This run uses the IHP SG13G2 PDK with a modified .lib file. The gates' delay, capacitance and power values were changed, so the results differ from those of the original IHP SG13G2. The other PDK files (.lef, .gds, wire RC) are unchanged.

## src/rtl/dm_store_buffer_if.sv

```systemverilog
// dm_store_buffer_if: CPU data port and SRAM controller port of the store buffer
interface dm_store_buffer_if #(
  parameter int ADDR_W = 14,
  parameter int DATA_W = 32
);
  logic              cpu_we;
  logic              cpu_re;
  logic [ADDR_W-1:0] cpu_addr;
  logic [DATA_W-1:0] cpu_wdata;
  logic [DATA_W-1:0] cpu_wbe;
  logic [DATA_W-1:0] cpu_rdata;
  logic              cpu_stall;
  logic              mem_req;
  logic              mem_we;
  logic [ADDR_W-1:0] mem_addr;
  logic [DATA_W-1:0] mem_wdata;
  logic [DATA_W-1:0] mem_wbe;
  logic              mem_ready;
  logic [DATA_W-1:0] mem_rdata;
  modport slave (
    input  cpu_we, cpu_re, cpu_addr, cpu_wdata, cpu_wbe, mem_ready, mem_rdata,
    output cpu_rdata, cpu_stall, mem_req, mem_we, mem_addr, mem_wdata, mem_wbe
  );
  modport master (
    output cpu_we, cpu_re, cpu_addr, cpu_wdata, cpu_wbe, mem_ready, mem_rdata,
    input  cpu_rdata, cpu_stall, mem_req, mem_we, mem_addr, mem_wdata, mem_wbe
  );
endinterface

```

## src/rtl/dm_store_buffer.sv

```systemverilog
// dm_store_buffer: store FIFO draining to data SRAM with load priority; SB_FORWARD_EN merges buffered store bytes into loads
module dm_store_buffer #(
  parameter int DEPTH  = 4,
  parameter int ADDR_W = 14,
  parameter int DATA_W = 32
) (
  input logic              clk,
  input logic              rst,
  dm_store_buffer_if.slave bus
);
  localparam int PW = $clog2(DEPTH);
  logic [ADDR_W-1:0] q_addr [DEPTH];
  logic [DATA_W-1:0] q_data [DEPTH];
  logic [DATA_W-1:0] q_wbe  [DEPTH];
  logic [PW-1:0]     head, tail, idx;
  logic [PW:0]       count;
  logic [DATA_W-1:0] rdata_q, merged;
  logic              hit, busy, full, load_port, load_acc, push, pop, acc_q;
`ifdef SB_FORWARD_EN
  logic [DATA_W-1:0] fmask, fdata, fmask_q, fdata_q;
`endif
  // Walk oldest to newest so younger stores overwrite older bits
  always_comb begin
    hit = 1'b0;
    idx = head;
`ifdef SB_FORWARD_EN
    fmask = '0;
    fdata = '0;
`endif
    for (int i = 0; i < DEPTH; i++) begin
      idx = head + PW'(i);
      if (i < int'(count) && q_addr[idx] == bus.cpu_addr) begin
        hit = 1'b1;
`ifdef SB_FORWARD_EN
        fmask = fmask | q_wbe[idx];
        fdata = (fdata & ~q_wbe[idx]) | (q_data[idx] & q_wbe[idx]);
`endif
      end
    end
  end
  assign busy = count != '0;
  assign full = count == (PW+1)'(DEPTH);
`ifdef SB_FORWARD_EN
  assign load_port = bus.cpu_re;
  assign merged    = (bus.mem_rdata & ~fmask_q) | (fdata_q & fmask_q);
`else
  assign load_port = bus.cpu_re & ~hit;
  assign merged    = bus.mem_rdata;
`endif
  assign load_acc      = load_port & bus.mem_ready;
  assign push          = bus.cpu_we & ~bus.cpu_re & ~full;
  assign pop           = bus.mem_we & bus.mem_ready;
  assign bus.mem_req   = load_port | busy;
  assign bus.mem_we    = ~load_port & busy;
  assign bus.mem_addr  = load_port ? bus.cpu_addr : q_addr[head];
  assign bus.mem_wdata = q_data[head];
  assign bus.mem_wbe   = q_wbe[head];
  assign bus.cpu_stall = (bus.cpu_we & (bus.cpu_re | full)) | (bus.cpu_re & ~load_acc);
  assign bus.cpu_rdata = acc_q ? merged : rdata_q;
  always_ff @(posedge clk) begin
    if (push) begin
      q_addr[tail] <= bus.cpu_addr;
      q_data[tail] <= bus.cpu_wdata;
      q_wbe[tail]  <= bus.cpu_wbe;
    end
  end
  always_ff @(posedge clk or negedge rst) begin
    if (!rst) begin
      head    <= '0;
      tail    <= '0;
      count   <= '0;
      acc_q   <= 1'b0;
      rdata_q <= '0;
`ifdef SB_FORWARD_EN
      fmask_q <= '0;
      fdata_q <= '0;
`endif
    end else begin
      if (push) tail <= tail + 1'b1;
      if (pop) head <= head + 1'b1;
      count <= count + (PW+1)'(push) - (PW+1)'(pop);
      acc_q <= load_acc;
      if (acc_q) rdata_q <= merged;
`ifdef SB_FORWARD_EN
      if (load_acc) begin
        fmask_q <= fmask;
        fdata_q <= fdata;
      end
`endif
    end
  end
endmodule
```

## src/flat_wrapper.sv

```systemverilog
// flat-port wrapper written by rule: the top's interface ports become plain ports
module dm_store_buffer_flat 
#(
  parameter int DEPTH  = 4,
  parameter int ADDR_W = 14,
  parameter int DATA_W = 32
)
  (clk, rst, bus_cpu_we, bus_cpu_re, bus_cpu_addr, bus_cpu_wdata, bus_cpu_wbe, bus_mem_ready, bus_mem_rdata, bus_cpu_rdata, bus_cpu_stall, bus_mem_req, bus_mem_we, bus_mem_addr, bus_mem_wdata, bus_mem_wbe);
  dm_store_buffer_if #(.ADDR_W(ADDR_W), .DATA_W(DATA_W)) bus_i ();
  input logic clk;
  input logic rst;
  input wire logic [$bits(bus_i.cpu_we)-1:0] bus_cpu_we;
  input wire logic [$bits(bus_i.cpu_re)-1:0] bus_cpu_re;
  input wire logic [$bits(bus_i.cpu_addr)-1:0] bus_cpu_addr;
  input wire logic [$bits(bus_i.cpu_wdata)-1:0] bus_cpu_wdata;
  input wire logic [$bits(bus_i.cpu_wbe)-1:0] bus_cpu_wbe;
  input wire logic [$bits(bus_i.mem_ready)-1:0] bus_mem_ready;
  input wire logic [$bits(bus_i.mem_rdata)-1:0] bus_mem_rdata;
  output wire logic [$bits(bus_i.cpu_rdata)-1:0] bus_cpu_rdata;
  output wire logic [$bits(bus_i.cpu_stall)-1:0] bus_cpu_stall;
  output wire logic [$bits(bus_i.mem_req)-1:0] bus_mem_req;
  output wire logic [$bits(bus_i.mem_we)-1:0] bus_mem_we;
  output wire logic [$bits(bus_i.mem_addr)-1:0] bus_mem_addr;
  output wire logic [$bits(bus_i.mem_wdata)-1:0] bus_mem_wdata;
  output wire logic [$bits(bus_i.mem_wbe)-1:0] bus_mem_wbe;
  assign bus_i.cpu_we = bus_cpu_we;
  assign bus_i.cpu_re = bus_cpu_re;
  assign bus_i.cpu_addr = bus_cpu_addr;
  assign bus_i.cpu_wdata = bus_cpu_wdata;
  assign bus_i.cpu_wbe = bus_cpu_wbe;
  assign bus_i.mem_ready = bus_mem_ready;
  assign bus_i.mem_rdata = bus_mem_rdata;
  assign bus_cpu_rdata = bus_i.cpu_rdata;
  assign bus_cpu_stall = bus_i.cpu_stall;
  assign bus_mem_req = bus_i.mem_req;
  assign bus_mem_we = bus_i.mem_we;
  assign bus_mem_addr = bus_i.mem_addr;
  assign bus_mem_wdata = bus_i.mem_wdata;
  assign bus_mem_wbe = bus_i.mem_wbe;
  dm_store_buffer #(.DEPTH(DEPTH), .ADDR_W(ADDR_W), .DATA_W(DATA_W)) u_core (.clk(clk), .rst(rst), .bus(bus_i));
endmodule
```

## config.mk

```make
export PLATFORM = ihp-sg13g2
export DESIGN_NAME = dm_store_buffer_flat
export DESIGN_NICKNAME = d
export VERILOG_FILES = /design/src/rtl/dm_store_buffer_if.sv /design/src/rtl/dm_store_buffer.sv /design/src/flat_wrapper.sv
export SDC_FILE = /design/constraint.sdc
export NUM_CORES = 1
export LEC_CHECK = 0
export BUFFER_PORTS_ARGS = -buffer_cell sg13g2_buf_2
export CORE_UTILIZATION = 56
export CTS_CLUSTER_DIAMETER = 30
export CTS_CLUSTER_SIZE = 7
export DETAILED_ROUTE_END_ITERATION = 10
export HOLD_SLACK_MARGIN = 0.08
export LIB_FILES = /design/modified/sg13g2_stdcell_typ_1p20V_25C.lib
export PLACE_DENSITY = 0.78
export SETUP_SLACK_MARGIN = 0.2
export SLEW_MARGIN = 20
export SYNTH_ARGS = -nofsm -noshare
export SYNTH_HDL_FRONTEND = slang
export SYNTH_SLANG_ARGS = --single-unit
```

## constraint.sdc

```tcl
create_clock -name clk -period 2.5 [get_ports clk]
set_input_delay 0.25 -clock clk [delete_from_list [all_inputs] [get_ports clk]]
set_output_delay 0.25 -clock clk [all_outputs]
set_load 0.05 [all_outputs]
```

## ihp-sg13g2_excerpts/config.mk

```make
# Some lines of ihp-sg13g2/config.mk
# The design's config.mk overrides what is set with ?=.
export DONT_USE_CELLS += \
sg13g2_lgcp_1 \
sg13g2_sighold \
sg13g2_slgcp_1 \
sg13g2_dfrbp_2
export MIN_ROUTING_LAYER    ?= Metal2
export MAX_ROUTING_LAYER    ?= Metal5
```

## ihp-sg13g2_excerpts/tech.lef

```lef
# Some lines of ihp-sg13g2/lef/sg13g2_tech.lef
LAYER Metal2
  TYPE ROUTING ;
  DIRECTION VERTICAL ;
  PITCH 0.48 ;
  WIDTH 0.20 ;
END Metal2
LAYER Metal3
  TYPE ROUTING ;
  DIRECTION HORIZONTAL ;
  PITCH 0.42 ;
  WIDTH 0.20 ;
END Metal3
LAYER Metal4
  TYPE ROUTING ;
  DIRECTION VERTICAL ;
  PITCH 0.48 ;
  WIDTH 0.20 ;
END Metal4
LAYER Metal5
  TYPE ROUTING ;
  DIRECTION HORIZONTAL ;
  PITCH 0.42 ;
  WIDTH 0.20 ;
END Metal5
# Some lines of ihp-sg13g2/lef/sg13g2_stdcell.lef
SITE CoreSite
  CLASS CORE ;
  SIZE 0.48 BY 3.78 ;
END CoreSite
```

## ihp-sg13g2_excerpts/setRC.tcl

```tcl
# Some lines of ihp-sg13g2/setRC.tcl
# kohm/um and pF/um, for estimates until the routed wires are extracted.
set_layer_rc -layer Metal2 -resistance 2.53519E-03 -capacitance 1.69121E-04
set_layer_rc -layer Metal3 -resistance 1.54329E-03 -capacitance 1.82832E-04
set_layer_rc -layer Metal4 -resistance 6.31424E-04 -capacitance 1.66454E-04
set_layer_rc -layer Metal5 -resistance 6.84051E-04 -capacitance 8.57431E-05
set_wire_rc -signal -resistance 2.07259E-03 -capacitance 1.73072E-04
set_wire_rc -clock -resistance 2.48603E-03 -capacitance 1.44812E-04
```

## ihp-sg13g2_excerpts/modified/cells.lib

```liberty
/* modified .lib: these are not the original PDK's values */
/* Excerpt of the modified library that the flow read. Cells: for some kinds of gate, the type with
   the most instances after synthesis of run 1. It also covers part of the worst setup path after
   layout of run 1. Delay tables are given for some arcs of that path, cut to the rows and columns
   near its slews and loads. Of an arc's conditions, only those that set its delay on the path are
   kept. The other tables are samples, cut to their first index points. Everything else is left out.
   */
/* /design/modified/sg13g2_stdcell_typ_1p20V_25C.lib (modified) */
library (sg13g2_stdcell_typ_1p20V_25C) {
  delay_model : table_lookup;
  capacitive_load_unit (1,pf);
  leakage_power_unit : "1pW";
  time_unit : "1ns";
  voltage_unit : "1V";
  input_threshold_pct_fall : 50;
  input_threshold_pct_rise : 50;
  nom_voltage : 1.2;
  output_threshold_pct_fall : 50;
  output_threshold_pct_rise : 50;
  slew_lower_threshold_pct_fall : 20;
  slew_lower_threshold_pct_rise : 20;
  slew_upper_threshold_pct_fall : 80;
  slew_upper_threshold_pct_rise : 80;
  power_lut_template (POWER_7x7ds1) {
    variable_1 : input_transition_time;
    variable_2 : total_output_net_capacitance;
  }
  lu_table_template (TIMING_DELAY_7x7ds1) {
    variable_1 : input_net_transition;
    variable_2 : total_output_net_capacitance;
  }
  power_lut_template (passive_POWER_7x1ds1) {
    variable_1 : input_transition_time;
  }
  cell (sg13g2_a21oi_1) {
    area : 9.072;
    cell_leakage_power : 115.622;
    pin (Y) {
      direction : "output";
      function : "!((A1*A2)+B1)";
      max_capacitance : 0.3;
    }
    pin (A1) {
      direction : "input";
      capacitance : 0.00244128;
      rise_capacitance : 0.0024186;
      fall_capacitance : 0.00246396;
    }
    pin (A2) {
      direction : "input";
      capacitance : 0.00247009;
      rise_capacitance : 0.00250761;
      fall_capacitance : 0.00243256;
    }
    pin (B1) {
      direction : "input";
      capacitance : 0.00233141;
      rise_capacitance : 0.00238853;
      fall_capacitance : 0.00227431;
    }
  }
  cell (sg13g2_a21oi_2) {
    area : 14.5152;
    pin (Y) {
      direction : "output";
      function : "!((A1*A2)+B1)";
      max_capacitance : 0.6;
      timing () {
        related_pin : "B1";
        timing_sense : negative_unate;
        timing_type : combinational;
        when : "(A1 * !A2)";
        cell_fall (TIMING_DELAY_7x7ds1) {
          index_1 ("0.0966, 0.174, 0.3294");
          index_2 ("0.001, 0.0468, 0.078");
          values ( \
            "0.0394624, 0.119988, 0.157618", \
            "0.0497939, 0.154382, 0.198627", \
            "0.0622819, 0.205823, 0.262563" \
          );
        }
      }
    }
    pin (A1) {
      direction : "input";
      capacitance : 0.00470856;
      rise_capacitance : 0.00466407;
      fall_capacitance : 0.00475305;
    }
    pin (A2) {
      direction : "input";
      capacitance : 0.00492503;
      rise_capacitance : 0.0049988;
      fall_capacitance : 0.00485125;
    }
    pin (B1) {
      direction : "input";
      capacitance : 0.00456849;
      rise_capacitance : 0.00468314;
      fall_capacitance : 0.00445383;
    }
  }
  cell (sg13g2_and2_1) {
    area : 9.072;
    cell_leakage_power : 82.566;
    pin (X) {
      direction : "output";
      function : "(A*B)";
      max_capacitance : 0.3;
    }
    pin (A) {
      direction : "input";
      capacitance : 0.00231373;
      rise_capacitance : 0.00231538;
      fall_capacitance : 0.00231207;
    }
    pin (B) {
      direction : "input";
      capacitance : 0.00230787;
      rise_capacitance : 0.00235644;
      fall_capacitance : 0.00225929;
    }
  }
  cell (sg13g2_and4_1) {
    area : 14.5152;
    pin (X) {
      direction : "output";
      function : "(A*B*C*D)";
      max_capacitance : 0.3;
      timing () {
        related_pin : "C";
        timing_sense : positive_unate;
        timing_type : combinational;
        cell_fall (TIMING_DELAY_7x7ds1) {
          index_1 ("0.0186, 0.0966");
          index_2 ("0.001, 0.0234, 0.039");
          values ( \
            "0.101452, 0.182923, 0.231858", \
            "0.155292, 0.237833, 0.286947" \
          );
        }
      }
    }
    pin (A) {
      direction : "input";
      capacitance : 0.00215649;
      rise_capacitance : 0.00214432;
      fall_capacitance : 0.00216866;
    }
    pin (B) {
      direction : "input";
      capacitance : 0.00227117;
      rise_capacitance : 0.00230254;
      fall_capacitance : 0.00223979;
    }
    pin (C) {
      direction : "input";
      capacitance : 0.00226698;
      rise_capacitance : 0.00230682;
      fall_capacitance : 0.00222714;
    }
    pin (D) {
      direction : "input";
      capacitance : 0.00227423;
      rise_capacitance : 0.00232266;
      fall_capacitance : 0.00222579;
    }
  }
  cell (sg13g2_buf_1) {
    area : 7.2576;
    cell_leakage_power : 57.3648;
    pin (X) {
      direction : "output";
      function : "A";
      max_capacitance : 0.3;
    }
    pin (A) {
      direction : "input";
      capacitance : 0.00217285;
      rise_capacitance : 0.00220102;
      fall_capacitance : 0.00214469;
    }
  }
  cell (sg13g2_buf_8) {
    area : 23.5872;
    pin (X) {
      direction : "output";
      function : "A";
      max_capacitance : 2.4;
      timing () {
        related_pin : "A";
        timing_sense : positive_unate;
        timing_type : combinational;
        cell_rise (TIMING_DELAY_7x7ds1) {
          index_1 ("0.0186, 0.0966, 0.174");
          index_2 ("0.001, 0.1872");
          values ( \
            "0.0648097, 0.149305", \
            "0.108667, 0.194526", \
            "0.1372, 0.225337" \
          );
        }
      }
    }
    pin (A) {
      direction : "input";
      capacitance : 0.00822315;
      rise_capacitance : 0.0083605;
      fall_capacitance : 0.00808581;
    }
  }
  cell (sg13g2_dfrbpq_1) {
    area : 48.9888;
    cell_leakage_power : 362.466;
    pin (Q) {
      direction : "output";
      function : "IQ";
      max_capacitance : 0.3;
    }
    pin (CLK) {
      direction : "input";
      capacitance : 0.00299125;
      rise_capacitance : 0.0032069;
      fall_capacitance : 0.00273967;
      internal_power () {
        rise_power (passive_POWER_7x1ds1) {
          index_1 ("0.0186, 0.0966, 0.174");
          values ( \
            "0.0166807, 0.0160974, 0.0161372" \
          );
        }
      }
    }
    pin (D) {
      direction : "input";
      capacitance : 0.00153319;
      rise_capacitance : 0.00152229;
      fall_capacitance : 0.0015441;
    }
    pin (RESET_B) {
      direction : "input";
      capacitance : 0.00549359;
      rise_capacitance : 0.00550432;
      fall_capacitance : 0.00548465;
    }
    ff (IQ,IQN) {
      clear : "RESET_B'";
      clocked_on : "CLK";
      next_state : "D";
    }
  }
  cell (sg13g2_dfrbpq_2) {
    area : 50.8032;
    pin (Q) {
      direction : "output";
      function : "IQ";
      max_capacitance : 0.6;
      timing () {
        related_pin : "CLK";
        timing_sense : non_unate;
        timing_type : rising_edge;
        cell_rise (TIMING_DELAY_7x7ds1) {
          index_1 ("0.0186, 0.0966");
          index_2 ("0.001, 0.0468");
          values ( \
            "0.252893, 0.36126", \
            "0.309592, 0.417945" \
          );
        }
      }
    }
    pin (CLK) {
      direction : "input";
      capacitance : 0.00300138;
      rise_capacitance : 0.0032174;
      fall_capacitance : 0.00274937;
    }
    pin (D) {
      direction : "input";
      capacitance : 0.00153714;
      rise_capacitance : 0.0015264;
      fall_capacitance : 0.0015479;
    }
    pin (RESET_B) {
      direction : "input";
      capacitance : 0.00554118;
      rise_capacitance : 0.00555237;
      fall_capacitance : 0.00553186;
    }
    ff (IQ,IQN) {
      clear : "RESET_B'";
      clocked_on : "CLK";
      next_state : "D";
    }
  }
  cell (sg13g2_inv_1) {
    area : 5.4432;
    cell_leakage_power : 41.5821;
    pin (Y) {
      direction : "output";
      function : "!(A)";
      max_capacitance : 0.3;
      timing () {
        related_pin : "A";
        timing_sense : negative_unate;
        timing_type : combinational;
        cell_rise (TIMING_DELAY_7x7ds1) {
          index_1 ("0.0186, 0.0966");
          index_2 ("0.001, 0.0234, 0.039");
          values ( \
            "0.0255002, 0.105272, 0.15889", \
            "0.0493934, 0.15795, 0.213704" \
          );
        }
      }
    }
    pin (A) {
      direction : "input";
      capacitance : 0.00266673;
      rise_capacitance : 0.00271486;
      fall_capacitance : 0.00261861;
    }
  }
  cell (sg13g2_mux2_1) {
    area : 18.144;
    cell_leakage_power : 128.096;
    pin (X) {
      direction : "output";
      function : "(!S*A0)+(S*A1)";
      max_capacitance : 0.3;
      internal_power () {
        related_pin : "S";
        rise_power (POWER_7x7ds1) {
          index_1 ("0.0186, 0.0966");
          index_2 ("0.001, 0.0234, 0.039");
          values ( \
            "0.00971214, 0.0101194, 0.0101488", \
            "0.00961441, 0.010001, 0.0100635" \
          );
        }
      }
    }
    pin (A0) {
      direction : "input";
      capacitance : 0.00225225;
      rise_capacitance : 0.00228664;
      fall_capacitance : 0.00221784;
    }
    pin (A1) {
      direction : "input";
      capacitance : 0.00233653;
      rise_capacitance : 0.00237079;
      fall_capacitance : 0.00230228;
    }
    pin (S) {
      direction : "input";
      capacitance : 0.00409075;
      rise_capacitance : 0.00412824;
      fall_capacitance : 0.00405326;
    }
  }
  cell (sg13g2_mux4_1) {
    area : 38.1024;
    pin (X) {
      direction : "output";
      function : "(A0*(!S0*!S1))+(A1*(S0*!S1))+(A2*(!S0*S1))+(A3*(S0*S1))";
      max_capacitance : 0.3;
      timing () {
        related_pin : "S0";
        timing_sense : negative_unate;
        timing_type : combinational;
        when : "(A2 * !A3 * S1)";
        cell_fall (TIMING_DELAY_7x7ds1) {
          index_1 ("0.0186, 0.0966, 0.174");
          index_2 ("0.001, 0.0234");
          values ( \
            "0.183145, 0.259232", \
            "0.220362, 0.296317", \
            "0.244104, 0.319976" \
          );
        }
      }
    }
    pin (A0) {
      direction : "input";
      capacitance : 0.00225374;
      rise_capacitance : 0.00228896;
      fall_capacitance : 0.00221853;
    }
    pin (A1) {
      direction : "input";
      capacitance : 0.00223539;
      rise_capacitance : 0.00226845;
      fall_capacitance : 0.00220234;
    }
    pin (A2) {
      direction : "input";
      capacitance : 0.00225265;
      rise_capacitance : 0.00228647;
      fall_capacitance : 0.00221883;
    }
    pin (A3) {
      direction : "input";
      capacitance : 0.00230268;
      rise_capacitance : 0.00233555;
      fall_capacitance : 0.0022698;
    }
    pin (S0) {
      direction : "input";
      capacitance : 0.00668151;
      rise_capacitance : 0.00796283;
      fall_capacitance : 0.00540019;
    }
    pin (S1) {
      direction : "input";
      capacitance : 0.00406462;
      rise_capacitance : 0.00410937;
      fall_capacitance : 0.00401987;
    }
  }
  cell (sg13g2_nand2_1) {
    area : 7.2576;
    cell_leakage_power : 79.6207;
    pin (Y) {
      direction : "output";
      function : "!(A*B)";
      max_capacitance : 0.3;
    }
    pin (A) {
      direction : "input";
      capacitance : 0.00239532;
      rise_capacitance : 0.00242994;
      fall_capacitance : 0.0023607;
    }
    pin (B) {
      direction : "input";
      capacitance : 0.00247184;
      rise_capacitance : 0.0025697;
      fall_capacitance : 0.00237397;
    }
  }
  cell (sg13g2_nand4_1) {
    area : 10.8864;
    pin (Y) {
      direction : "output";
      function : "!(A*B*C*D)";
      max_capacitance : 0.3;
      timing () {
        related_pin : "A";
        timing_sense : negative_unate;
        timing_type : combinational;
        cell_fall (TIMING_DELAY_7x7ds1) {
          index_1 ("0.174, 0.3294, 0.6408");
          index_2 ("0.001, 0.0234");
          values ( \
            "0.129163, 0.384486", \
            "0.162643, 0.460786", \
            "0.211694, 0.582125" \
          );
        }
      }
    }
    pin (A) {
      direction : "input";
      capacitance : 0.00238295;
      rise_capacitance : 0.00240905;
      fall_capacitance : 0.00235685;
    }
    pin (B) {
      direction : "input";
      capacitance : 0.00249858;
      rise_capacitance : 0.00257879;
      fall_capacitance : 0.00241836;
    }
    pin (C) {
      direction : "input";
      capacitance : 0.00251413;
      rise_capacitance : 0.00260489;
      fall_capacitance : 0.00242337;
    }
    pin (D) {
      direction : "input";
      capacitance : 0.00248945;
      rise_capacitance : 0.00259065;
      fall_capacitance : 0.00238826;
    }
  }
  cell (sg13g2_nor2_1) {
    area : 7.2576;
    cell_leakage_power : 46.4372;
    pin (Y) {
      direction : "output";
      function : "!(A+B)";
      max_capacitance : 0.3;
    }
    pin (A) {
      direction : "input";
      capacitance : 0.00310149;
      rise_capacitance : 0.00307242;
      fall_capacitance : 0.00313056;
    }
    pin (B) {
      direction : "input";
      capacitance : 0.00297744;
      rise_capacitance : 0.00305263;
      fall_capacitance : 0.00290225;
    }
  }
  cell (sg13g2_nor4_2) {
    area : 21.7728;
    pin (Y) {
      direction : "output";
      function : "!(A+B+C+D)";
      max_capacitance : 0.6;
      timing () {
        related_pin : "C";
        timing_sense : negative_unate;
        timing_type : combinational;
        cell_rise (TIMING_DELAY_7x7ds1) {
          index_1 ("0.174, 0.3294");
          index_2 ("0.001, 0.0468");
          values ( \
            "0.217593, 0.692082", \
            "0.255486, 0.773777" \
          );
        }
      }
    }
    pin (A) {
      direction : "input";
      capacitance : 0.00587406;
      rise_capacitance : 0.0058062;
      fall_capacitance : 0.00594191;
    }
    pin (B) {
      direction : "input";
      capacitance : 0.0058315;
      rise_capacitance : 0.00581381;
      fall_capacitance : 0.00584919;
    }
    pin (C) {
      direction : "input";
      capacitance : 0.0057855;
      rise_capacitance : 0.00581415;
      fall_capacitance : 0.00575685;
    }
    pin (D) {
      direction : "input";
      capacitance : 0.00564465;
      rise_capacitance : 0.00583305;
      fall_capacitance : 0.00545625;
    }
  }
  cell (sg13g2_o21ai_1) {
    area : 9.072;
    cell_leakage_power : 131.706;
    pin (Y) {
      direction : "output";
      function : "!((A1+A2)*B1)";
      max_capacitance : 0.3;
      timing () {
        related_pin : "A1";
        timing_sense : negative_unate;
        timing_type : combinational;
        cell_rise (TIMING_DELAY_7x7ds1) {
          index_1 ("0.0966, 0.174, 0.3294");
          index_2 ("0.001, 0.0234");
          values ( \
            "0.142069, 0.381488", \
            "0.169687, 0.42281", \
            "0.208868, 0.498436" \
          );
        }
      }
    }
    pin (A1) {
      direction : "input";
      capacitance : 0.00300068;
      rise_capacitance : 0.00308312;
      fall_capacitance : 0.00291824;
    }
    pin (A2) {
      direction : "input";
      capacitance : 0.00297313;
      rise_capacitance : 0.00313951;
      fall_capacitance : 0.00280676;
    }
    pin (B1) {
      direction : "input";
      capacitance : 0.00285657;
      rise_capacitance : 0.00293666;
      fall_capacitance : 0.00277648;
    }
  }
  cell (sg13g2_or2_1) {
    area : 9.072;
    cell_leakage_power : 121.789;
    pin (X) {
      direction : "output";
      function : "(A+B)";
      max_capacitance : 0.3;
      timing () {
        related_pin : "A";
        timing_sense : positive_unate;
        timing_type : combinational;
        cell_rise (TIMING_DELAY_7x7ds1) {
          index_1 ("0.0186, 0.0966");
          index_2 ("0.001, 0.0234");
          values ( \
            "0.0749677, 0.162714", \
            "0.124395, 0.212837" \
          );
        }
      }
    }
    pin (A) {
      direction : "input";
      capacitance : 0.00261688;
      rise_capacitance : 0.00260686;
      fall_capacitance : 0.00262688;
    }
    pin (B) {
      direction : "input";
      capacitance : 0.00243495;
      rise_capacitance : 0.0024899;
      fall_capacitance : 0.00237999;
    }
  }
  cell (sg13g2_tiehi) {
    area : 7.2576;
    cell_leakage_power : 57.4854;
    pin (L_HI) {
      direction : "output";
      function : "1";
    }
  }
  cell (sg13g2_xnor2_1) {
    area : 14.5152;
    cell_leakage_power : 132.442;
    pin (Y) {
      direction : "output";
      function : "!(A^B)";
      max_capacitance : 0.3;
      timing () {
        related_pin : "B";
        timing_sense : positive_unate;
        timing_type : combinational;
        when : "A";
        cell_fall (TIMING_DELAY_7x7ds1) {
          index_1 ("0.0186, 0.0966");
          index_2 ("0.001, 0.0234");
          values ( \
            "0.106471, 0.241521", \
            "0.153858, 0.292479" \
          );
        }
      }
      internal_power () {
        related_pin : "B";
        rise_power (POWER_7x7ds1) {
          index_1 ("0.0186, 0.0966");
          index_2 ("0.001, 0.0234, 0.039");
          values ( \
            "0.0123297, 0.0122785, 0.0119988", \
            "0.0118071, 0.0120514, 0.0119921" \
          );
        }
      }
    }
    pin (A) {
      direction : "input";
      capacitance : 0.00545314;
      rise_capacitance : 0.00548533;
      fall_capacitance : 0.00542094;
    }
    pin (B) {
      direction : "input";
      capacitance : 0.00493566;
      rise_capacitance : 0.00495632;
      fall_capacitance : 0.004915;
    }
  }
}
```

# results with the modified .lib
* Cells and area after synthesis of run 1, for the excerpt's cell types
** Instances and area
- mux2_1 :: count 381, area of all instances 6912.9 µm²
- dfrbpq_1 :: count 352, area of all instances 17244.1 µm²
- mux4_1 :: count 85, area of all instances 3238.7 µm²
- buf_1 :: count 59, area of all instances 428.2 µm²
- xnor2_1 :: count 47, area of all instances 682.2 µm²
- nand2_1 :: count 42, area of all instances 304.8 µm²
- o21ai_1 :: count 39, area of all instances 353.8 µm²
- a21oi_1 :: count 26, area of all instances 235.9 µm²
- inv_1 :: count 14, area of all instances 76.2 µm²
- nor2_1 :: count 13, area of all instances 94.3 µm²
- buf_8 :: count 10, area of all instances 235.9 µm²
- or2_1 :: count 8, area of all instances 72.6 µm²
- nand4_1 :: count 7, area of all instances 76.2 µm²
- nor4_2 :: count 6, area of all instances 130.6 µm²
- and2_1 :: count 6, area of all instances 54.4 µm²
- and4_1 :: count 4, area of all instances 58.1 µm²
- a21oi_2 :: count 2, area of all instances 29.0 µm²
- tiehi :: count 1, area of all instances 7.3 µm²
- other types (20) :: count 103, area of all instances 1249.8 µm²
- total :: count 1205, area of all instances 31484.9 µm²

* Slew, load and delay along the final worst setup path of run 1
Extracted parasitics: loads include the wires, and delays are computed at the effective capacitance, not at the whole load.
** Start of the path
- Path type :: register -> output
- Launch clock arrival :: 0.4646 ns
** Arcs
- dfrbpq_2 :: arc CLK to Q, edges rise to rise, wire delay to the input 0.0000 ns, input transition 0.0275 ns, fanout 3, load 0.0180 pF, arc delay 0.2994 ns
- buf_2 :: arc A to X, edges rise to rise, wire delay to the input 0.0002 ns, input transition 0.0741 ns, fanout 1, load 0.0118 pF, arc delay 0.1152 ns
- buf_8 :: arc A to X, edges rise to rise, wire delay to the input 0.0002 ns, input transition 0.0424 ns, fanout 2, load 0.0162 pF, arc delay 0.0851 ns
- mux4_1 :: arc S0 to X, edges rise to fall, wire delay to the input 0.0001 ns, input transition 0.0261 ns, fanout 2, load 0.0140 pF, arc delay 0.2307 ns
- xnor2_1 :: arc B to Y, edges fall to fall, wire delay to the input 0.0003 ns, input transition 0.0677 ns, fanout 1, load 0.0161 pF, arc delay 0.2286 ns
- nor4_2 :: arc C to Y, edges fall to rise, wire delay to the input 0.0003 ns, input transition 0.1774 ns, fanout 1, load 0.0070 pF, arc delay 0.2809 ns
- nand4_1 :: arc A to Y, edges rise to fall, wire delay to the input 0.0001 ns, input transition 0.2211 ns, fanout 1, load 0.0050 pF, arc delay 0.1878 ns
- o21ai_1 :: arc A1 to Y, edges fall to rise, wire delay to the input 0.0000 ns, input transition 0.1519 ns, fanout 1, load 0.0056 pF, arc delay 0.2131 ns
- a21oi_2 :: arc B1 to Y, edges rise to fall, wire delay to the input 0.0000 ns, input transition 0.1540 ns, fanout 2, load 0.0154 pF, arc delay 0.0779 ns
- buf_2 :: arc A to X, edges fall to fall, wire delay to the input 0.0003 ns, input transition 0.0931 ns, fanout 6, load 0.0285 pF, arc delay 0.1545 ns
- and4_1 :: arc C to X, edges fall to fall, wire delay to the input 0.0003 ns, input transition 0.0657 ns, fanout 1, load 0.0068 pF, arc delay 0.1552 ns
- nor2_2 :: arc B to Y, edges fall to rise, wire delay to the input 0.0000 ns, input transition 0.0478 ns, fanout 1, load 0.0134 pF, arc delay 0.1314 ns
- buf_8 :: arc A to X, edges rise to rise, wire delay to the input 0.0002 ns, input transition 0.1231 ns, fanout 1, load 0.0560 pF, arc delay 0.1436 ns
** End of the path
- Arrival :: 2.7713 ns
- Data required time :: 2.2500 ns
- Path slack :: -0.5213 ns

# results with the modified .lib
==> results.yml, run 1 <==
outcome:
  status: "finished, violations left"
  violations: "max-fanout violations, negative setup slack"
cts:
  path_clk_slew_ns: 0.03
  clockBufferDepth: 3
  cts-root-buf: "buf_8"
  cts_tree: "built"
  clock_latency_ns: 0.47
  cts_made_buffers: 111
  cts-htree-levels: 4
  cts_num_sinks: 352
setup_path:
  cp.required_ns: 2.25
  cp_data_arrival_time_ns: 2.77
  crit_type: "reg2out"
  reg2reg_slack_ns: 0.07
  crit_fanout: 6
  worstSetupStartpointType: "register"
  end_kind: "output port"
  reg2reg_depth: 12
cells_and_area:
  area_delta_synth_final_pct: 41.3
  n_antenna_cell: 0
  fin_cells: 2113
  layout.core_utilization_pct: 80.2
  final_nets: 2156
  drive_gt1_share_pct: 23.7
synthesis:
  yosys.area.top_type_share_pct: 54.8
  yosysSeqAreaShare_pct: 54.8
  synth-seq-cells: 352
  synthCells: 1205
  synthFlopType: "dfrbpq_1"
  synth-xor-area-share_pct: 2.58
  synthMuxAreaShare_pct: 32.3
  yosysMostFrequentCell: "mux2_1"
  synthSimpleGateAreaFrac_pct: 3.39
  netlist_top_cells_area: "dfrbpq_1 (55%), mux2_1 (22%), mux4_1 (10%), xnor2_1 (2.2%), buf_1 (1.4%)"
  synth_top_cell_by_area: "dfrbpq_1"
  synth_common_cells: "mux2_1 (381), dfrbpq_1 (352), mux4_1 (85)"
  synth_compound_area_share_pct: 2.50
  syn_avg_cell_area_sq_um: 26.1
  yosys_warnings: 1
  synth_comb_area_leader: "multiplexers"
  synth.distinct_cells: 38
  synth_area_sq_um: 31500
route:
  ant_nets: 0
  vias: 12200
  dr_wl_metal4_um: 1560
  wl_metal3_um: 27200
  wl_metal2_um: 37500
  drtIter0Drc: 630
  viasPerCell: 5.76
  drtPass1Iterations: 4
  drt_wl_total_um: 66300
  drc_errors: 0
  routedWlPerCell_um: 31.4
global_route:
  overflow: 0
  track_usage_pct: 11.4
  grt_pass1_vias: 13100
  grt_pass1_wl_um: 98500
  grt_max_degree: 17
  antenna_found_initial: 0
floorplan:
  ioPinCount: 228
  initial_core_util_pct: 56.8
  rows: 62
  die_w_um: 272
  taps: 0
  core_area_sq_um: 55500
  die_area_sq_um: 74000
  die_h_um: 272
placement:
  gp_congestion: 0.542
  post-dp-hpwl_um: 44500
  port_buffers: 227
  dp.cells: 1806
min_path:
  min_path_type: "in2reg"
  hold_depth: 2
sta:
  relSlewSlack_pct: 87.5
  min_period_ns: 3.02
  finalClockSkew_ns: 0.00955
  whs_ns: 0.129
  setup_viol: 17
  rsz0062_at_grt: "true"
  finalHoldViolCount: 0
  fmax_mhz: 331
  tightest_slew_ns: 0.313
  timing.final.crit_share_pct: 121
  drv_fanout: 1
  finalWorstSetupSlack_ns: -0.521
  slew_violations: 0
power:
  ir_drop_v: 0.0151
  power_mw: 42.3
  p_leak_nw: 910
  powerDensity_nw_per_um2: 951
job:
  drv_cap: 0
==> metrics by stage <==
| step | setup slack, ns | setup TNS [ns] | area (sq um) |
|---|---|---|---|
| final | -0.521 | -8.23 | 44500 |
| after global routing | -0.711 | -11.69 | 44500 |
| after CTS | -0.505 | -8.21 | 44100 |
| after detailed placement | -0.153 | -2.71 | 36200 |
| after global placement | -0.0932 | -1.67 | 36200 |
| after floorplan | 0.136 | 0 | 33800 |
==> flip-flops by register name, summed over array words and instances (netlist names) <==
name / cells
u_core.head: 2
u_core.rdata_q: 32
u_core.q_addr: 56
u_core.q_data: 128
u_core.tail: 2
u_core.acc_q: 1
u_core.count: 3
u_core.q_wbe: 128
==> cell usage in the layout (no fill, tap or decap), types with 9 or more instances in the layout <==
cell type,n
mux2_1,373
dfrbpq_1,350
tiehi,312
buf_2,238
buf_1,121
buf_16,119
dlygate4sd3_1,103
mux4_1,85
xnor2_1,47
buf_8,43
nand2_1,42
inv_1,40
o21ai_1,39
inv_2,26
a21oi_1,24
buf_4,22
inv_4,21
nor2_1,9
xor2_1,9
a22oi_1,9
mux2_2,9
==> per-layer routing <==
layer / share of wire, % / track usage (%)
Metal3: 41 / 17.1
Metal4: 2.3 / 0.249
Metal2: 57 / 29.3
Metal5: 0 / 0
==> critical path, stage by stage (launching register included) <==
cell	delay [ns]
dfrbpq_2	0.30
buf_2	0.12
buf_8	0.09
mux4_1	0.23
xnor2_1	0.23
nor4_2	0.28
nand4_1	0.19
o21ai_1	0.21
a21oi_2	0.08
buf_2	0.15
and4_1	0.16
nor2_2	0.13
buf_8	0.14
==> cells by family (layout without fill, tap and decap cells) <==
kind of cell / count (synthesis) / in the layout
compound gates: 81 / 81
xor+xnor: 56 / 56
buf+inv: 136 / 733
mux: 467 / 467
flops: 352 / 352
simple gates: 112 / 112
other cells: 1 / 312
==> worst paths after layout <==
check                                                       to                           start
min in group asynchronous          u_core.rdata_q[6]$_DFF_PN0_                             rst
max in group asynchronous           u_core.head[1]$_DFFE_PN0P_                             rst
worst min register to register  u_core.q_data[2][28]$_DFFE_PP_  u_core.q_data[2][28]$_DFFE_PP_
worst max-delay path                             bus_cpu_stall      u_core.head[0]$_DFFE_PN0P_
worst max register to register      u_core.head[1]$_DFFE_PN0P_      u_core.head[1]$_DFFE_PN0P_
worst min-delay path             u_core.q_addr[0][0]$_DFFE_PP_                 bus_cpu_addr[0]
==> layout make-up <==
class	count	area (sq um)
repair buffers	530	6240
tie cells	312	2260
multi-input cells	716	12900
fillers	1746	11000
clock buffers	116	5210
clock inverters	69	526
inverters	18	109
flip-flops and latches	352	17200
==> power breakdown <==
group          internal, mW  total, mW  switching (mW)
Clock                  9.92       12.5            2.57
Sequential             16.9       17.9            1.02
Combinational          6.82       11.9            5.10
Total                  33.6       42.3            8.69
==> what timing repair did <==
action / CTS / global route
resized for setup: 81 / 49
setup buffers: 7 / 12
setup endpoints to repair: 69 / 206
gates cloned: 0 / 0
hold endpoints to repair: 300 / 0
hold buffers: 103 / 0
pin swaps: 12 / 12
No activity file was read; power rests on OpenSTA's default activity.
==> run 2: changes to the inputs <==
--- a/config.mk
+++ b/config.mk
@@ -6,13 +6,16 @@
 export NUM_CORES = 1
 export LEC_CHECK = 0
 export BUFFER_PORTS_ARGS = -buffer_cell sg13g2_buf_2
-export CORE_UTILIZATION = 56
+export CELL_PAD_IN_SITES_DETAIL_PLACEMENT = 0
+export CELL_PAD_IN_SITES_GLOBAL_PLACEMENT = 1
+export CORE_ASPECT_RATIO = 1.5
+export CORE_UTILIZATION = 50
 export CTS_CLUSTER_DIAMETER = 30
 export CTS_CLUSTER_SIZE = 7
 export DETAILED_ROUTE_END_ITERATION = 10
 export HOLD_SLACK_MARGIN = 0.08
 export LIB_FILES = /design/modified/sg13g2_stdcell_typ_1p20V_25C.lib
-export PLACE_DENSITY = 0.78
+export PLACE_DENSITY = 0.8
 export SETUP_SLACK_MARGIN = 0.2
 export SLEW_MARGIN = 20
 export SYNTH_ARGS = -nofsm -noshare
# results with the modified .lib
==> results.yml, run 2 (synthesis results as in run 1) <==
outcome:
  violations: "max-fanout violations, negative setup slack"
  status: "finished, violations left"
cells_and_area:
  layout.core_utilization_pct: 69.9
  reg_top3: "u_core.q_data (128), u_core.q_wbe (128), u_core.q_addr (56)"
  drive_gt1_share_pct: 23.0
  final_nets: 2138
  fin_cells: 2079
  mostFrequentLayoutCells: "mux2_1 (372), dfrbpq_1 (349), tiehi (312)"
  n_antenna_cell: 0
  filler_cell_count: 2574
  area_delta_synth_final_pct: 37.2
  final_common_cell: "mux2_1"
global_route:
  grt_util_metal3_pct: 15.1
  use_metal4_pct: 0.244
  track_usage_pct: 10.0
  overflow: 0
  busiest_layer: "Metal2"
  grt_pass1_vias: 12700
  grtUsagemetal2_pct: 25.9
  grt_pass1_wl_um: 94900
  grt_max_degree: 17
  antenna_found_initial: 0
sta:
  tightest_slew_ns: 0.378
  fmax_mhz: 320
  slew_violations: 0
  finalClockSkew_ns: 0.0123
  relSlewSlack_pct: 84.9
  finalHoldViolCount: 0
  rsz0062_at_grt: "true"
  setup_tns_ns: -10.28
  drv_fanout: 1
  min_period_ns: 3.13
  setup_viol: 21
  timing.final.crit_share_pct: 125
  finalWorstSetupSlack_ns: -0.629
power:
  powerDensity_nw_per_um2: 936
  power_mw: 40.4
  seqPwrFrac_pct: 44.2
  comb_power_share_pct: 29.1
  ir_drop_v: 0.0182
  internal-power_mw: 32.1
  sw_frac_of_total_pct: 20.6
  p_leak_nw: 1320
  clkPwrFrac_pct: 26.7
  power.net_switching_mw: 8.33
route:
  routedWlPerCell_um: 30.2
  drtIter0Drc: 540
  drc_errors: 0
  vias: 11700
  drt_wl_total_um: 62800
  ant_nets: 0
  viasPerCell: 5.63
  drtPass1Iterations: 5
setup_path:
  worstSetupStartpointType: "register"
  crit_type: "reg2out"
  crit_chain: "buf_1 > buf_8 > buf_1 > mux2_1 > xnor2_1 > mux2_1 > nand4_1 > nor4_2 > a21oi_2 > buf_1 > buf_8 > and4_1 > nor2_2 > buf_8"
  critPathSlowestCell: "nor4_2"
  critPathTopFamily: "simple AND/OR/NAND/NOR gates"
  rr_startpoint: "u_core.head[1]$_DFFE_PN0P_"
  crit_fanout: 8
  critPathBufInv: 6
  r2r_end: "u_core.count[0]$_DFF_PN0_"
  cpPeakStageDelay_ns: 0.33
  cp.required_ns: 2.25
  reg2reg_depth: 14
  end_kind: "output port"
  reg2reg_slack_ns: -0.19
  cp_data_arrival_time_ns: 2.88
min_path:
  hold_start: "bus_mem_rdata[2]"
  hold-path-endpoint: "u_core.rdata_q[2]$_DFF_PN0_"
  hold_depth: 2
  min_path_type: "in2reg"
floorplan:
  taps: 0
  die_h_um: 342
  ioPinCount: 228
  core_area_sq_um: 61800
  die_w_um: 240
  initial_core_util_pct: 50.9
  die_area_sq_um: 82100
  rows: 80
cts:
  cts_num_sinks: 352
  clock_latency_ns: 0.37
  cts_made_buffers: 95
  cts-root-buf: "buf_16"
  clockBufferDepth: 3
  path_clk_slew_ns: 0.03
  cts_tree: "built"
  cts-htree-levels: 4
placement:
  post-dp-hpwl_um: 47000
  port_buffers: 227
  dp.cells: 1816
  gp_congestion: 0.528
job:
  drv_cap: 0
## run 2: per-stage QoR
step	cell area [sq um]	hold WS, ns	worst slack, ns
final	43200	0.121	-0.629
after detailed placement	36300	0.405	-0.418
after floorplan	33800	0.392	0.136
after global routing	43200	0.0813	-0.766
after global placement	36300	0.404	-0.300
after CTS	42700	0.0802	-0.538
## run 2: final cells by class
class                   instances  area [sq um]  share of cell area [%]
repair buffers                528          5800                    13.4
flip-flops and latches        352         17200                    39.9
multi-input cells             716         12900                    29.8
inverters                      18           109                   0.252
clock buffers                  98          4450                    10.3
tie cells                     312          2260                    5.24
clock inverters                55           434                    1.00
## run 2: worst max path at each step
| stage | startpoint | to | slack (ns) | cells past startpoint |
|---|---|---|---|---|
| after global placement | u_core.head[0]$_DFFE_PN0P_ | bus_mem_addr[7] | -0.30 | 12 |
| after floorplan | u_core.head[0]$_DFFE_PN0P_ | bus_mem_req | 0.14 | 13 |
| after CTS | u_core.head[0]$_DFFE_PN0P_ | bus_mem_addr[12] | -0.54 | 11 |
| after global routing | u_core.head[1]$_DFFE_PN0P_ | bus_cpu_stall | -0.77 | 14 |
| after detailed placement | u_core.head[1]$_DFFE_PN0P_ | bus_cpu_stall | -0.42 | 14 |
| final | u_core.head[1]$_DFFE_PN0P_ | bus_cpu_stall | -0.63 | 14 |
## run 2: metal layers
metal	wire length [um]	vias to the layer above
Metal1	-	6159
Metal4	1520	2
Metal5	2	-
Metal3	26000	194
Metal2	35200	5342
## run 2: what timing repair did
action                                  in CTS  in global routing
endpoints found under the setup margin     167                173
pin swaps                                   13                  7
setup buffers                               26                 13
hold buffers                                51                 20
gates resized for setup                     78                 24
hold endpoints to repair                   102                 59
## run 2: power groups by stage
stage	Combinational [mW]	Clock, mW	Sequential, mW
after floorplan	8.27	0	17.4
after CTS	11.6	10.9	17.9
after global placement	10.8	0	17.9
final	11.8	10.8	17.9
after global routing	12.4	11.1	18.1
after detailed placement	10.8	0	18.0
==> run 3: changes to the inputs <==
--- a/config.mk
+++ b/config.mk
@@ -16,6 +16,7 @@
 export HOLD_SLACK_MARGIN = 0.08
 export LIB_FILES = /design/modified/sg13g2_stdcell_typ_1p20V_25C.lib
 export PLACE_DENSITY = 0.8
+export REMOVE_ABC_BUFFERS = 1
 export SETUP_SLACK_MARGIN = 0.2
 export SLEW_MARGIN = 20
 export SYNTH_ARGS = -nofsm -noshare
# results with the modified .lib
==> results.yml, run 3 (synthesis results as in run 1) <==
floorplan:
  die_h_um: 342
  ioPinCount: 228
  die_w_um: 240
  rows: 80
  taps: 0
  initial_core_util_pct: 50.9
  core_area_sq_um: 61800
  die_area_sq_um: 82100
power:
  ir_drop_v: 0.0138
  powerDensity_nw_per_um2: 951
  power_mw: 41.7
  p_leak_nw: 1290
setup_path:
  critPathSlowestCell: "nand4_1"
  crit_path_frequent_cell: "buf_8"
  critPathBufInv: 4
  crit_cells: 12
  crit_type: "reg2out"
  crit_chain: "buf_8 > buf_1 > mux4_1 > xnor2_1 > nor4_2 > nand4_1 > o21ai_1 > a21oi_2 > buf_2 > and4_1 > nor2_2 > buf_8"
  crit_fanout: 7
  critPathTopFamily: "simple AND/OR/NAND/NOR gates"
  worstSetupStartpointType: "register"
  reg2reg_depth: 12
  cp.required_ns: 2.25
  end_kind: "output port"
  cpPeakStageDelay_ns: 0.31
  cp_data_arrival_time_ns: 2.74
route:
  drtPass1Iterations: 5
  drtIter0Drc: 557
  ant_nets: 0
  drt_wl_total_um: 62900
  drc_errors: 0
  vias: 11800
  routedWlPerCell_um: 30.1
  viasPerCell: 5.64
cells_and_area:
  drive_gt1_share_pct: 22.7
  final_nets: 2132
  n_antenna_cell: 0
  area_delta_synth_final_pct: 39.4
  fin_cells: 2089
  final_common_cell: "mux2_1"
  mostFrequentLayoutCells: "mux2_1 (381), dfrbpq_1 (348), tiehi (312)"
  reg_top3: "u_core.q_data (128), u_core.q_wbe (128), u_core.q_addr (56)"
sta:
  drv_fanout: 1
  relSlewSlack_pct: 81.8
  finalWorstSetupSlack_ns: -0.494
  min_period_ns: 2.99
  fmax_mhz: 334
  slew_violations: 0
  whs_ns: 0.119
  setup_tns_ns: -7.98
  setup_viol: 19
  timing.final.crit_share_pct: 120
  tightest_slew_ns: 0.457
  finalClockSkew_ns: 0.00872
  finalHoldViolCount: 0
  rsz0062_at_grt: "true"
min_path:
  min_path_type: "in2reg"
  hold_depth: 2
cts:
  clockBufferDepth: 3
  path_clk_slew_ns: 0.03
  cts-root-buf: "buf_16"
  cts-htree-levels: 4
  cts_num_sinks: 352
  cts_made_buffers: 100
  cts_tree: "built"
  clock_latency_ns: 0.38
global_route:
  overflow: 0
  grt_max_degree: 17
  antenna_found_initial: 0
  grt_pass1_vias: 12900
  track_usage_pct: 10.1
  grt_pass1_wl_um: 95200
job:
  drv_cap: 0
placement:
  port_buffers: 227
  post-dp-hpwl_um: 46600
  dp.cells: 1820
  gp_congestion: 0.514
outcome:
  violations: "max-fanout violations, negative setup slack"
  status: "finished, violations left"
[run 3: cell count changes in the layout (fill, tap and decap cells not counted), moves of 7 or more]
cell,change
dlygate4sd3_1,+17
mux2_1,+9
mux2_2,-9
buf_8,-7
buf_16,+16
buf_1,-12
[run 3: what timing repair did]
item	CTS	global route
setup buffers	4	3
pin swaps	10	1
gates resized for setup	57	15
endpoints found under the setup margin	54	182
hold buffers	86	2
endpoints found under the hold margin	233	2
[run 3: final cells by class]
type | instances | area [sq um]
timing repair buffer | 517 | 5630
sequential | 352 | 17300
tie | 312 | 2260
inverter | 18 | 105
multi-input combinational | 716 | 12900
clock buffer | 117 | 5310
fill | 2517 | 17900
clock inverter | 57 | 472
[run 3: path summary, 6_finish.rpt]
path                                                from                            end  slack [ns]
max                           u_core.head[0]$_DFFE_PN0P_                  bus_cpu_stall       -0.49
min                                    bus_mem_rdata[28]   u_core.rdata_q[28]$_DFF_PN0_        0.12
max reg2reg                   u_core.head[0]$_DFFE_PN0P_      u_core.count[0]$_DFF_PN0_       -0.05
min reg2reg                u_core.q_data[2][2]$_DFFE_PP_  u_core.q_data[2][2]$_DFFE_PP_        0.41
max in group asynchronous                            rst   u_core.rdata_q[21]$_DFF_PN0_        1.60
min in group asynchronous                            rst   u_core.rdata_q[24]$_DFF_PN0_        0.23
[run 3: through the flow]
step                setup slack (ns)  cell area, sq um  utilization [%]
floorplan                      -5.59             32500                -
global route                  -0.717             43900             71.0
global placement              -0.218             36200             58.6
CTS                           -0.519             43800             70.8
detailed placement            -0.224             36200             58.6
finish                        -0.494             43900             71.0
[run 3: report_power, final]
| group | switching (mW) | internal [mW] |
|---|---|---|
| registers | 0.925 | 16.9 |
| logic | 4.95 | 6.37 |
| clock network | 2.53 | 10.1 |
[run 3: metal layers]
layer   global-route usage (%)  part of all wire [%]  vias to the layer above  wire, um
Metal1                       -                     -                     6185         -
Metal2                    26.7                    57                     5441     36100
Metal3                    14.5                    41                      161     25500
Metal4                   0.350                   1.9                        0      1200
Metal5                       0                     0                        -         0
